`src/rtl/mul_acumulador.sv`:
```
// mul_acumulador: captures signed products from the Booth multiplier on each Fin rise,
// accumulates N_PROD of them and delivers the batch sum through a valid/ready handshake.
module mul_acumulador #(
  parameter int N_PROD = 4,
  parameter int ACC_W  = 12
) (
  input  logic             clk,
  input  logic             reset,
  input  logic [7:0]       result,
  input  logic             Fin,
  input  logic             clear,
  output logic [ACC_W-1:0] sum,
  output logic             sum_valid,
  input  logic             sum_ready,
  output logic             ovf,
  output logic             overrun,
  output logic [3:0]       count
);

  typedef enum logic {ACUM = 1'b0, ENTREGA = 1'b1} state_t;

  state_t           r_state;
  state_t           w_next_state;
  logic             r_fin_d;
  logic             r_pend_vld;
  logic [7:0]       r_pend;
  logic [ACC_W-1:0] r_acc;
  logic             r_ovf;
  logic             r_overrun;
  logic [3:0]       r_count;

  logic             w_new;
  logic             w_add_en;
  logic             w_batch_done;
  logic             w_handshake;
  logic [7:0]       w_op8;
  logic [ACC_W-1:0] w_operand;
  logic [ACC_W-1:0] w_sum;
  logic             w_add_ovf;

  // A buffered product always has priority over a fresh one so products stay in order.
  assign w_new        = Fin & ~r_fin_d;
  assign w_add_en     = (r_state == ACUM) & (r_pend_vld | w_new);
  assign w_op8        = r_pend_vld ? r_pend : result;
  assign w_operand    = ACC_W'($signed(w_op8));
  assign w_sum        = r_acc + w_operand;
  assign w_add_ovf    = (r_acc[ACC_W-1] == w_operand[ACC_W-1]) &
                        (w_sum[ACC_W-1] != r_acc[ACC_W-1]);
  assign w_batch_done = w_add_en & (r_count == 4'(N_PROD - 1));
  assign w_handshake  = (r_state == ENTREGA) & sum_ready;

  always_ff @(posedge clk or negedge reset) begin
    if (!reset) r_state <= ACUM;
    else        r_state <= w_next_state;
  end

  // NOTE: every always_comb output gets a default first so no path can infer a latch.
  always_comb begin
    w_next_state = r_state;
    if (clear) begin
      w_next_state = ACUM;
    end else begin
      case (r_state)
        ACUM:    if (w_batch_done) w_next_state = ENTREGA;
        ENTREGA: if (sum_ready)    w_next_state = ACUM;
        default: w_next_state = ACUM;
      endcase
    end
  end

  always_comb begin
    sum_valid = (r_state == ENTREGA);
    sum       = r_acc;
    ovf       = r_ovf;
    overrun   = r_overrun;
    count     = r_count;
  end

  // NOTE: sequential state uses non-blocking assignments so every register samples pre-edge values.
  always_ff @(posedge clk or negedge reset) begin
    if (!reset) begin
      r_fin_d    <= 1'b1;
      r_pend_vld <= 1'b0;
      r_pend     <= '0;
      r_acc      <= '0;
      r_ovf      <= 1'b0;
      r_overrun  <= 1'b0;
      r_count    <= '0;
    end else begin
      r_fin_d <= Fin;
      if (clear) begin
        r_pend_vld <= 1'b0;
        r_pend     <= '0;
        r_acc      <= '0;
        r_ovf      <= 1'b0;
        r_overrun  <= 1'b0;
        r_count    <= '0;
      end else if (r_state == ACUM) begin
        if (w_add_en) begin
          r_acc   <= w_sum;
          r_count <= r_count + 4'd1;
          r_ovf   <= r_ovf | w_add_ovf;
        end
        r_pend_vld <= r_pend_vld & w_new;
        if (w_new) r_pend <= result;
      end else begin
        if (w_handshake) begin
          r_acc   <= '0;
          r_count <= '0;
          r_ovf   <= 1'b0;
        end
        if (w_new) begin
          if (!r_pend_vld) begin
            r_pend     <= result;
            r_pend_vld <= 1'b1;
          end else begin
            r_overrun  <= 1'b1;
          end
        end
      end
    end
  end

endmodule
```
`config.mk`:
```
export PLATFORM = ihp-sg13g2
export DESIGN_NAME = mul_acumulador
export DESIGN_NICKNAME = d
export VERILOG_FILES = /design/src/rtl/mul_acumulador.sv
export SDC_FILE = /design/constraint.sdc
export NUM_CORES = 1
export LEC_CHECK = 0
export ABC_CLOCK_PERIOD_IN_PS = 4500
export CAP_MARGIN = 5
export CORE_UTILIZATION = 30
export DETAILED_ROUTE_END_ITERATION = 6
export DONT_BUFFER_PORTS = 1
export GPL_TIMING_DRIVEN = 1
export PLACE_DENSITY_LB_ADDON = 0.2
export SKIP_LAST_GASP = 1
export SYNTH_ARGS = -nofsm -noshare
export SYNTH_HDL_FRONTEND = slang
export SYNTH_SLANG_ARGS = --single-unit
```
`constraint.sdc`:
```
create_clock -name clk -period 4.5 [get_ports clk]
set_input_delay 0.9 -clock clk [delete_from_list [all_inputs] [get_ports clk]]
set_output_delay 0.9 -clock clk [all_outputs]
set_load 0.01 [all_outputs]
```
### After elaboration in Yosys (flattened, before gate mapping)

Cells that the tools add are included.

| word-level totals | value |
|---|---|
| register bits | 29 |
| output and inout bits | 19 |

| operators by class | value |
|---|---|
| equal/unequal tests | 5 |
| reductions and logical operators | 6 |
| bitwise gates (word level) | 10 |
| multiplexer cells | 28 |
| add/sub/neg operators | 2 |

Operators by type and width:

| operator | count |
|---|---|
| $mux W12 | 4 |
| $mux W8 | 5 |
| $mux W4 | 4 |
| $mux W1 | 14 |
| $add A12 B12 Y12 | 1 |
| $and A1 B1 Y1 | 6 |
| $ne A3 B2 Y1 const B | 2 |
| $reduce_bool A2 Y1 | 3 |
| $add A4 B1 Y4 const B | 1 |
| $eq A4 B2 Y1 const B | 1 |
| $reduce_and A3 Y1 | 1 |
| $reduce_bool A3 Y1 | 1 |
| $not A1 Y1 | 2 |
| $or A1 B1 Y1 | 2 |
| $pmux W1 S2 | 1 |
| $reduce_and A2 Y1 | 1 |
| $eq A1 B1 Y1 | 1 |
| $ne A1 B1 Y1 | 1 |

### Depth between registers and ports, before layout

Gate-level depths: netlist (run 1).

| depth | value |
|---|---|
| depth after elaboration | 8 |
| depth in mapped cells | 11 |

### Worst setup path before layout (run 1)

OpenSTA, ideal clock, no wires.

| timing path | value |
|---|---|
| path type | input -> register |
| from | input port result[1] |
| to | register r_ovf (netlist: ovf) |
| data arrival time | 1.982 ns |
| required time | 4.372 ns |
| stages | 9 |
| slack | 2.390 ns |
| buffers on the path | 1 |
| cell sequence | nor2b_1 -> a221oi_1 -> o21ai_1 -> a21o_1 -> a21o_1 -> buf_2 -> nand4_1 -> mux2_1 -> o21ai_1 |

| between the ends | value |
|---|---|
| cells in the longest elaborated chain, start to end | 8 |

RTL lines:

| element | RTL line | text |
|---|---|---|
| start, declared | 9 | `input logic [7:0] result,` |
| $mux W8 | - |  |
| $add A12 B12 Y12 | 46 | `assign w_sum = r_acc + w_operand;` |
| $ne A1 B1 Y1 | 48 | `(w_sum[ACC_W-1] != r_acc[ACC_W-1]);` |
| $and A1 B1 Y1 | 47 | `assign w_add_ovf = (r_acc[ACC_W-1] == w_operand[ACC_W-1]) &` |
| $or A1 B1 Y1 | 102 | `r_ovf <= r_ovf \| w_add_ovf;` |
| $mux W1 | 99 | `if (w_add_en) begin` |
| $mux W1 | 98 | `end else if (r_state == ACUM) begin` |
| $mux W1 | 91 | `if (clear) begin` |
| end signal, assigned | 102 |  |
| end, declared | 28 | `logic r_ovf;` |

No other way between the ends. The select of a mux whose other input is x is not followed.
A chain may end at the register's enable or synchronous reset.

### Final worst setup path (run 1)

Ends and elaborated chain as after synthesis.

==> results of run 1 <==
path summary, 6_finish.rpt:
| path | to | cells after the start |
|---|---|---|
| max in group asynchronous | ovf | 0 |
| min reg2reg | r_pend[6] | 2 |
| max reg2reg | ovf | 9 |
| min | r_pend[6] | 2 |
| max | ovf | 8 |
| min in group asynchronous | overrun | 0 |
report_power, final:
group	switching, µW	internal, µW
combinational	37.9	30.5
sequential	22.0	376
clock	68.3	75.0
total	128	481
worst max-delay path, cell delays in order:
cell      delay, ns
nor2b_1        0.14
a221oi_1       0.13
o21ai_1        0.18
a21o_1         0.18
a21o_1         0.20
nand4_1        0.23
mux2_1         0.17
o21ai_1        0.08
cells in the final DEF, fill, tap and decap left out, types with 3 or more instances in the layout:
master    instances
nand2_1          36
o21ai_1          19
dfrbpq_1         29
nand4_1           7
nor3_1            7
a22oi_1           5
xor2_1            3
a21o_1           13
nor2_1           10
buf_4             9
inv_1            10
or3_1             5
a21oi_1          23
nand2b_1         13
nor2b_1           6
and2_1           10
mux2_2            6
a221oi_1          4
nand3_1           6
buf_1             7
state kept, by name, indices dropped and copies added (netlist names):
name and flops:
sum 12, r_pend 8, count 4, overrun 1, ovf 1, r_fin_d 1, r_pend_vld 1, sum_valid 1
kinds of logic after synthesis:
group	share of synthesized area
AOI/OAI and AO/OA	0.192
xor gates and xnor gates	0.0169
buffers and inverters	0.0508
DFF	0.414
muxes	0.0455
and+or+nand+nor	0.280
metal layers:
layer / vias to the layer above / GRT usage / wire length, µm
Metal4: 0 / 0 / 50
Metal3: 9 / 0.0804 / 2910
Metal2: 744 / 0.120 / 3610
Metal5: - / 0 / 0
Metal1: 853 / - / -
cell type report:
cell class                 instances  area, µm²
fill                             739       7380
multi-input combinational        185       1830
sequential                        29       1420
clock buffer                       9        131
timing repair buffer               7       50.8
inverter                           7       38.1
clock inverter                     3       16.3
stage by stage:
step           instance area (µm²)   util  hold WS, ns  setup WS, ns  instances
2_1_floorplan                 3430      -        0.278          2.39        229
3_3_place_gp                  3340  0.307        0.281          2.27        228
3_5_place_dp                  3340  0.307        0.285          2.18        228
4_1_cts                       3490  0.321        0.296          2.40        240
5_1_grt                       3490  0.321        0.309          2.27        240
6_report                      3490  0.321        0.294          2.38        240
==> tab_implementation.tex, run 1 <==
\begin{tabular}{lr}
\hline
Metric & Value \\
\hline
\multicolumn{2}{l}{\textbf{Global route}} \\
Total routing usage reported by global routing & 0.0490 \\
Overflow left after global routing & 0 \\
First-pass GRT wire length & 10600 µm \\
Via count of the first global-routing pass & 1651 \\
Antenna violations before repair & 0 \\
Largest net degree at the start of global routing & 30 \\
\multicolumn{2}{l}{\textbf{Power}} \\
Power after layout & 610 µW \\
Ratio of total power to cell area & 175 nW/µm² \\
Worst IR Drop VDD & 0.00119 V \\
Leakage & 0.471 µW \\
\multicolumn{2}{l}{\textbf{Synth}} \\
Seq/Total Area, Yosys & 0.414 \\
Mean instance size in the synthesized netlist & 15.0 µm² \\
Top cell types by occurrence after synthesis & nand2\_1, dfrbpq\_1, a21oi\_1, o21ai\_1 \\
Nets in the synthesized netlist & 242 \\
Dominant cell by count in the synthesized netlist & nand2\_1 \\
Synth cell types & 30 \\
Biggest area consumer among synthesized cells & dfrbpq\_1 \\
Mapped Cells & 229 \\
Top cells by area, synth & dfrbpq\_1, nand2\_1, a21oi\_1 \\
Cell area after technology mapping & 3430 µm² \\
Synth Flop Type & dfrbpq\_1 \\
Yosys top cell area share & 0.414 \\
Number of register bits inferred by synthesis & 29 \\
Yosys synthesis warning count & 1 \\
\multicolumn{2}{l}{\textbf{STA}} \\
RSZ-0062 raised after global routing & no \\
Slew of the pin with the lowest slew margin & 0.370 ns \\
Headroom to the max-slew limit & 0.852 \\
Max Fclk & 473 MHz \\
Max-fanout violation count & 0 \\
Setup TNS after final layout & 0 ns \\
\# setup viols final & 0 \\
Final number of max-transition violations & 0 \\
Final min period & 2.12 ns \\
Worst Clk Skew & 0.00783 ns \\
Final number of hold-violating endpoints & 0 \\
Period utilisation layout & 0.470 \\
\multicolumn{2}{l}{\textbf{Setup path}} \\
R2r startpoint & r\_pend\_vld \\
Startpoint of the worst setup timing path & result[1] \\
Startpoint-to-endpoint class of the critical path & in2reg \\
Arrival time worst endpoint & 2.21 ns \\
Nature of the critical path endpoint & register \\
Required time at the worst-slack endpoint & 4.59 ns \\
Reg-to-reg setup timing slack & 2.64 ns \\
Worst-path maximum fanout & 8 \\
Startpoint class of the critical path & primary input \\
\multicolumn{2}{l}{\textbf{Hold path}} \\
Worst Min Path Start & r\_pend[6] \\
Type of the worst min-delay path & reg2reg \\
\multicolumn{2}{l}{\textbf{Clock network}} \\
Worst-path clk slew & 0.04 ns \\
Total clock sinks & 29 \\
TritonCTS clock tree & built \\
Library cell used as clock root buffer & buf\_4 \\
Worst-case clock buffer depth & 2 \\
Count of buffers added by post-CTS timing repair for setup & 0 \\
Clock latency at the later pin of the worst-skew pair & 0.22 ns \\
Clock buffers created by TritonCTS & 9 \\
Number of levels in the clock H-tree & 3 \\
Hold-fix buffers, CTS & 0 \\
Number of resized instances in the post-cts repair step & 0 \\
\multicolumn{2}{l}{\textbf{Layout}} \\
Share of layout cells above drive strength 1 & 0.0750 \\
Antenna cell count & 0 \\
Layout area overhead & 1.80\% \\
Count of nets after finishing & 252 \\
\multicolumn{2}{l}{\textbf{Routing}} \\
Average wire per cell in the routed design & 27.4 µm \\
DRC violation count after routing & 0 \\
Overall via count from detail\_route & 1606 \\
Via density per instance & 6.69 \\
Total wire length after detailed routing & 6570 µm \\
Drt first pass iters & 4 \\
Number of DRC markers after the initial detailed-route iteration & 87 \\
Antenna violation net count after detailed routing & 0 \\
\multicolumn{2}{l}{\textbf{Run}} \\
Number of max-cap violations & 0 \\
\multicolumn{2}{l}{\textbf{Placement}} \\
I/O Buffers & 0 \\
Hpwl dp & 4840 µm \\
Weighted congestion reported at the end of routability-driven placement & 0.475 \\
\multicolumn{2}{l}{\textbf{Die}} \\
Taps Inserted & 0 \\
Core Box Area & 10900 µm² \\
Site Rows & 27 \\
Die area & 20100 µm² \\
Height of the chip & 142 µm \\
Die Wd & 142 µm \\
Initial Util & 0.315 \\
\# IOs & 32 \\
\multicolumn{2}{l}{\textbf{Outcome}} \\
Run status & finished, final reports clean \\
\hline
\end{tabular}
Note: power is estimated with default switching activity, not from simulation.
==> run 2: changes to the inputs <==
--- a/config.mk
+++ b/config.mk
@@ -5,7 +5,7 @@
 export SDC_FILE = /design/constraint.sdc
 export NUM_CORES = 1
 export LEC_CHECK = 0
-export ABC_CLOCK_PERIOD_IN_PS = 4500
+export ABC_CLOCK_PERIOD_IN_PS = 2140
 export CAP_MARGIN = 5
 export CORE_UTILIZATION = 30
 export DETAILED_ROUTE_END_ITERATION = 6
==> constraint.sdc (replaced) <==
create_clock -name clk -period 2.14 [get_ports clk]
set_input_delay 0.428 -clock clk [delete_from_list [all_inputs] [get_ports clk]]
set_output_delay 0.428 -clock clk [all_outputs]
set_load 0.01 [all_outputs]
==> run 2 against run 1 <==
Compared with the run above: flip-flop and latch count did not move; total power rose by 110%; clock-buffer cell count did not move; final area rose by 0.47%; core utilization rose by 0.15 points; critical path depth rose by 1; non-clock buffer count rose by 2; critical path type is now reg2reg.
==> tab_implementation.tex, run 2 (synthesis gave the netlist of run 1 again) <==
\begin{tabular}{lr}
\hline
Metric & Value \\
\hline
\multicolumn{2}{l}{\textbf{Routing}} \\
Overall via count from detail\_route & 1642 (+2.2\%) \\
Number of DRC markers after the initial detailed-route iteration & 33 (-62\%) \\
Average wire per cell in the routed design & 27.2 µm (-0.74\%) \\
Total wire length after detailed routing & 6570 µm (about the same) \\
DRC violation count after routing & 0 (unchanged) \\
Drt first pass iters & 4 (unchanged) \\
Antenna violation net count after detailed routing & 0 (unchanged) \\
Via density per instance & 6.79 (+1.4\%) \\
\multicolumn{2}{l}{\textbf{Setup path}} \\
Required time at the worst-slack endpoint & 2.25 ns (-2.34 ns) \\
Nature of the critical path endpoint & register \\
Delay of the slowest cell on the worst path & 0.23 ns (about the same) \\
WP depth & 9 (+1) \\
Buf+Inv Stages, Crit Path & 1 (+1) \\
Startpoint class of the critical path & register \\
Number of cells on the worst reg-to-reg path & 9 (unchanged) \\
Startpoint-to-endpoint class of the critical path & reg2reg \\
Worst-path maximum fanout & 8 (unchanged) \\
Cell breakdown of the critical path & buf\_2 > nor2b\_1 > a221oi\_1 > o21ai\_1 > a21o\_1 > a21o\_1 > nand4\_1 > mux2\_1 > o21ai\_1 \\
Worst path top cell family by delay & compound AO/OA/AOI/OAI gates \\
Slowest stage cell on the critical path & dfrbpq\_1 \\
Arrival time worst endpoint & 1.86 ns (-0.35 ns) \\
\multicolumn{2}{l}{\textbf{Layout}} \\
Most used cells in the layout excluding fill and tap cells & nand2\_1, dfrbpq\_1, a21oi\_1, o21ai\_1 \\
Count of nets after finishing & 254 (+0.79\%) \\
Share of layout cells above drive strength 1 & 0.0785 (+0.00351) \\
Post-layout utilization of the core & 0.322 (+0.00150) \\
Antenna cell count & 0 (unchanged) \\
Layout area overhead & 2.28\% \\
Non-filler instance count after layout & 242 (+0.83\%) \\
Most common cell after layout, fill and taps aside & nand2\_1 \\
Max reg flops & 12 (unchanged) \\
\multicolumn{2}{l}{\textbf{Global route}} \\
Antenna violations before repair & 0 (unchanged) \\
Overflow left after global routing & 0 (unchanged) \\
First-pass GRT wire length & 10400 µm (-2.0\%) \\
Total routing usage reported by global routing & 0.0482 (-0.000807) \\
Via count of the first global-routing pass & 1672 (+1.3\%) \\
Largest net degree at the start of global routing & 30 (unchanged) \\
\multicolumn{2}{l}{\textbf{Clock network}} \\
Count of buffers added by post-CTS timing repair for setup & 0 (unchanged) \\
Library cell used as clock root buffer & buf\_4 \\
Worst-path clk slew & 0.04 ns (about the same) \\
Number of resized instances in the post-cts repair step & 0 (unchanged) \\
Hold-fix buffers, CTS & 0 (unchanged) \\
Total clock sinks & 29 (unchanged) \\
Clock latency at the later pin of the worst-skew pair & 0.23 ns (about the same) \\
TritonCTS clock tree & built \\
Number of levels in the clock H-tree & 3 (unchanged) \\
Worst-case clock buffer depth & 2 (unchanged) \\
Clock buffers created by TritonCTS & 9 (unchanged) \\
\multicolumn{2}{l}{\textbf{Die}} \\
Core Box Area & 10900 µm² (unchanged) \\
Site Rows & 27 (unchanged) \\
Height of the chip & 142 µm (unchanged) \\
Die area & 20100 µm² (unchanged) \\
Die Wd & 142 µm (unchanged) \\
Taps Inserted & 0 (unchanged) \\
Initial Util & 0.315 (unchanged) \\
\# IOs & 32 (unchanged) \\
\multicolumn{2}{l}{\textbf{Placement}} \\
Weighted congestion reported at the end of routability-driven placement & 0.475 (+0.15\%) \\
Cell count after placement & 230 (+0.88\%) \\
I/O Buffers & 0 (unchanged) \\
Hpwl dp & 4880 µm (+1.0\%) \\
\multicolumn{2}{l}{\textbf{Hold path}} \\
Hold Path Cell Cnt & 1 (-1) \\
Type of the worst min-delay path & in2reg \\
\multicolumn{2}{l}{\textbf{STA}} \\
Headroom to the max-slew limit & 0.867 (+0.0142) \\
Final number of max-transition violations & 0 (unchanged) \\
Max Fclk & 571 MHz \\
Period utilisation layout & 0.818 \\
Setup TNS after final layout & 0 ns (unchanged) \\
Max-fanout violation count & 0 (unchanged) \\
RSZ-0062 raised after global routing & no \\
Final min period & 1.75 ns \\
Worst Clk Skew & 0.00808 ns (+0.000253 ns) \\
Slew of the pin with the lowest slew margin & 0.335 ns (-0.0356 ns) \\
\# setup viols final & 0 (unchanged) \\
Final number of hold-violating endpoints & 0 (unchanged) \\
\multicolumn{2}{l}{\textbf{Run}} \\
Number of max-cap violations & 0 (unchanged) \\
\multicolumn{2}{l}{\textbf{Power}} \\
Leakage & 0.472 µW (+0.15\%) \\
Ratio of total power to cell area & 367 nW/µm² (+110\%) \\
Worst IR Drop VDD & 0.00200 V (+69\%) \\
\multicolumn{2}{l}{\textbf{Outcome}} \\
Run status & finished, final reports clean \\
\hline
\end{tabular}
-- run 2: changes by cell type in the layout (fill, tap and decap cells not counted) --
cell,delta
buf_2,+1
buf_1,+1
-- run 2: path summary, 6_finish.rpt --
check | start | end | slack [ns]
min in group asynchronous | reset | overrun | 0.30
min reg2reg | r_pend[7] | r_pend[7] | 0.30
max in group asynchronous | reset | sum[3] | 1.81
max | r_pend_vld | ovf | 0.39
max reg2reg | r_pend_vld | ovf | 0.39
min | Fin | r_fin_d | 0.25
-- run 2: final cells by class --
type	count	area, µm²
Clock buffer	9	131
Clock inverter	3	16.3
Fill cell	731	7370
Inverter	7	38.1
Multi-Input combinational cell	185	1830
Sequential cell	29	1420
Timing Repair Buffer	9	67.1
-- run 2: per-stage QoR --
stage / setup slack (ns) / instance area [µm²] / total power, µW / hold slack, ns
2_1_floorplan: 0.502 / 3430 / 951 / 0.278
3_3_place_gp: 0.368 / 3360 / 988 / 0.285
3_5_place_dp: 0.336 / 3360 / 990 / 0.286
4_1_cts: 0.405 / 3510 / 1300 / 0.231
5_1_grt: 0.223 / 3510 / 1350 / 0.211
6_report: 0.389 / 3510 / 1290 / 0.246
-- run 2: power by group --
group,internal (µW),total (µW),switching (µW)
combinational,64.7,145,79.8
clock,158,305,147
sequential,790,836,46.1
-- run 2: routing by layer --
layer / vias to the layer above / global-route usage / wire length [µm]
Metal4: 2 / 0 / 16
Metal1: 855 / - / -
Metal3: 11 / 0.0776 / 2880
Metal5: - / 0 / 4
Metal2: 774 / 0.120 / 3670
-- run 2: worst register-to-register path: cells and delay by family (launching register included) --
kind,cells,stage delay (ns)
buffers and inverters,1,0.15
DFF,1,0.23
muxes,1,0.16
and+or+nand+nor,2,0.33
AOI/OAI and AO/OA,5,0.76
==> run 3: changes to the inputs <==
--- a/config.mk
+++ b/config.mk
@@ -5,7 +5,7 @@
 export SDC_FILE = /design/constraint.sdc
 export NUM_CORES = 1
 export LEC_CHECK = 0
-export ABC_CLOCK_PERIOD_IN_PS = 2140
+export ABC_CLOCK_PERIOD_IN_PS = 1600
 export CAP_MARGIN = 5
 export CORE_UTILIZATION = 30
 export DETAILED_ROUTE_END_ITERATION = 6
==> constraint.sdc (replaced) <==
create_clock -name clk -period 1.6 [get_ports clk]
set_input_delay 0.32 -clock clk [delete_from_list [all_inputs] [get_ports clk]]
set_output_delay 0.32 -clock clk [all_outputs]
set_load 0.01 [all_outputs]
==> run 3 against run 2 <==
Compared with the run above: die area did not move; worst setup slack got worse by 0.30 ns; via count rose by 3.7%; total power rose by 34%; clock-buffer cell count did not move; critical endpoint is now sum[10]; hold slack got worse by 0.10 ns; register-to-register slack got worse by 0.30 ns; final area rose by 6.3%; global-route usage rose by 0.10 points; cell count rose by 9.1%; core utilization rose by 2.0 points.
==> tab_implementation.tex, run 3 (synthesis gave the netlist of run 1 again) <==
\begin{tabular}{lr}
\hline
Metric & Value \\
\hline
\multicolumn{2}{l}{\textbf{STA}} \\
Slew of the pin with the lowest slew margin & 0.346 ns (+0.0113 ns) \\
Post-route worst setup slack & 0.0854 ns (-0.303 ns) \\
Period utilisation layout & 0.947 (+0.128) \\
Final number of hold-violating endpoints & 0 (unchanged) \\
Worst Clk Skew & 0.00600 ns (-0.00208 ns) \\
Max-fanout violation count & 0 (unchanged) \\
Max Fclk & 660 MHz (+16\%) \\
Final min period & 1.51 ns (-0.237 ns) \\
Headroom to the max-slew limit & 0.862 (-0.00452) \\
RSZ-0062 raised after global routing & yes \\
Final number of max-transition violations & 0 (unchanged) \\
\# setup viols final & 0 (unchanged) \\
\multicolumn{2}{l}{\textbf{Routing}} \\
Metal2 routed wirelength after detailed routing & 3590 µm (-2.2\%) \\
Drt first pass iters & 4 (unchanged) \\
Average wire per cell in the routed design & 25.4 µm (-6.5\%) \\
Via density per instance & 6.45 (-5.0\%) \\
Metal3 WL post-DR & 2980 µm (+3.7\%) \\
Total wire length after detailed routing & 6700 µm (+2.0\%) \\
DRC violation count after routing & 0 (unchanged) \\
Amount of wire on Metal4 after detailed routing & 128 µm (+700\%) \\
Antenna violation net count after detailed routing & 0 (unchanged) \\
Number of DRC markers after the initial detailed-route iteration & 137 (+320\%) \\
Overall via count from detail\_route & 1702 (+3.7\%) \\
\multicolumn{2}{l}{\textbf{Global route}} \\
Largest net degree at the start of global routing & 30 (unchanged) \\
Total routing usage reported by global routing & 0.0492 (+0.00101) \\
Antenna violations before repair & 0 (unchanged) \\
Overflow left after global routing & 0 (unchanged) \\
Via count of the first global-routing pass & 1711 (+2.3\%) \\
First-pass GRT wire length & 10700 µm (+2.8\%) \\
\multicolumn{2}{l}{\textbf{Setup path}} \\
Nature of the critical path endpoint & register \\
Buf+Inv Stages, Crit Path & 2 (+1) \\
Required time at the worst-slack endpoint & 1.71 ns (-0.54 ns) \\
Cell breakdown of the critical path & buf\_2 > mux2\_2 > a22oi\_1 > o21ai\_1 > a21o\_1 > a21o\_2 > buf\_2 > a21o\_1 > a21o\_1 > nand3\_1 \\
Top cell by count, worst path & a21o\_1 \\
Worst-path maximum fanout & 5 (-3) \\
Delay of the slowest cell on the worst path & 0.22 ns (about the same) \\
Slowest stage cell on the critical path & dfrbpq\_2 \\
Arrival time worst endpoint & 1.62 ns (-0.24 ns) \\
Worst path top cell family by delay & compound AO/OA/AOI/OAI gates \\
Startpoint class of the critical path & register \\
Startpoint-to-endpoint class of the critical path & reg2reg \\
\multicolumn{2}{l}{\textbf{Die}} \\
Initial Util & 0.315 (unchanged) \\
Core Box Area & 10900 µm² (unchanged) \\
Die Wd & 142 µm (unchanged) \\
Site Rows & 27 (unchanged) \\
\# IOs & 32 (unchanged) \\
Height of the chip & 142 µm (unchanged) \\
Taps Inserted & 0 (unchanged) \\
Die area & 20100 µm² (unchanged) \\
\multicolumn{2}{l}{\textbf{Clock network}} \\
Clock buffers created by TritonCTS & 9 (unchanged) \\
Total clock sinks & 29 (unchanged) \\
TritonCTS clock tree & built \\
Library cell used as clock root buffer & buf\_4 \\
Worst-path clk slew & 0.04 ns (about the same) \\
Hold-fix buffers, CTS & 0 (unchanged) \\
Number of levels in the clock H-tree & 3 (unchanged) \\
Worst-case clock buffer depth & 2 (unchanged) \\
Clock latency at the later pin of the worst-skew pair & 0.23 ns (about the same) \\
\multicolumn{2}{l}{\textbf{Layout}} \\
Fill cell count & 735 (+0.55\%) \\
Count of nets after finishing & 276 (+8.7\%) \\
Area of the multi-input gates & 1850 µm² (+0.89\%) \\
Layout area overhead & 8.73\% \\
Most used cells in the layout excluding fill and tap cells & nand2\_1, dfrbpq\_1, buf\_1, a21oi\_1, o21ai\_1 \\
Post-layout utilization of the core & 0.343 (+0.0204) \\
Share of layout cells above drive strength 1 & 0.125 (+0.0465) \\
Area occupied by registers & 1420 µm² (+0.25\%) \\
Summed area of non-filler cells in the final layout & 3730 µm² (+6.3\%) \\
Max reg flops & 12 (unchanged) \\
Non-filler instance count after layout & 264 (+9.1\%) \\
Most common cell after layout, fill and taps aside & nand2\_1 \\
Antenna cell count & 0 (unchanged) \\
\multicolumn{2}{l}{\textbf{Hold path}} \\
Type of the worst min-delay path & in2reg \\
\multicolumn{2}{l}{\textbf{Placement}} \\
Placed inst area & 3530 µm² (+5.0\%) \\
Weighted congestion reported at the end of routability-driven placement & 0.471 (-0.86\%) \\
Cell count after placement & 248 (+7.8\%) \\
I/O Buffers & 0 (unchanged) \\
Minimum setup slack after placement & -0.00368 ns (-0.340 ns) \\
Hpwl dp & 4970 µm (+1.7\%) \\
\multicolumn{2}{l}{\textbf{Run}} \\
Number of max-cap violations & 0 (unchanged) \\
\multicolumn{2}{l}{\textbf{Power}} \\
Power after layout & 1730 µW (+34\%) \\
Leakage & 0.458 µW (-2.9\%) \\
Worst IR Drop VDD & 0.00585 V (+190\%) \\
Ratio of total power to cell area & 463 nW/µm² (+26\%) \\
\multicolumn{2}{l}{\textbf{Outcome}} \\
Run status & finished, final reports clean \\
\hline
\end{tabular}
==> run 3: metal layers <==
| metal | global-route usage | vias up | part of all wire |
|---|---|---|---|
| Metal3 | 0.0822 | 32 | 0.45 |
| Metal5 | 0 | - | 0 |
| Metal1 | - | 901 | - |
| Metal4 | 0 | 0 | 0.019 |
| Metal2 | 0.118 | 769 | 0.54 |
==> run 3: area by class of cell <==
cell class                      count  share of cell area
Sequential cell                    29               0.382
Clock inverter                      3             0.00438
Inverter                            7              0.0102
Clock buffer                        9              0.0350
Timing Repair Buffer               31              0.0720
Multi-Input combinational cell    185               0.496
==> run 3: final timing paths <==
check / start / end / slack (ns) / depth (start not counted)
worst max-delay path: r_pend_vld / sum[10] / 0.09 / 10
worst min-delay path: Fin / r_fin_d / 0.14 / 1
worst max register to register: r_pend_vld / sum[10] / 0.09 / 10
worst min register to register: r_pend[6] / r_pend[6] / 0.29 / 2
max in group asynchronous: reset / sum[8] / 1.38 / 0
min in group asynchronous: reset / overrun / 0.19 / 0
==> run 3: through the flow <==
stage	hold slack, ns	setup TNS, ns
finish	0.141	0
global route	0.102	-0.122
CTS	0.129	0
detailed placement	0.286	-0.00368
global placement	0.281	0
floorplan	0.278	0
==> run 3: repair_timing <==
action	CTS	global route
resized for setup	0	9
setup endpoints to repair	0	10
setup buffers	0	4
==> run 3: where the power goes <==
group	switching, µW	internal (µW)
Combinational	112	101
Clock	185	211
Sequential	59.3	1060
Total	357	1370
==> run 3: worst register-to-register path: cells and delay by family (launching register included) <==
family	cells	stage delay [ns]
multiplexers	1	0.20
flip-flops	1	0.22
AO/OA/AOI/OAI	6	0.74
buffers and inverters	2	0.21
AND/OR/NAND/NOR	1	0.04
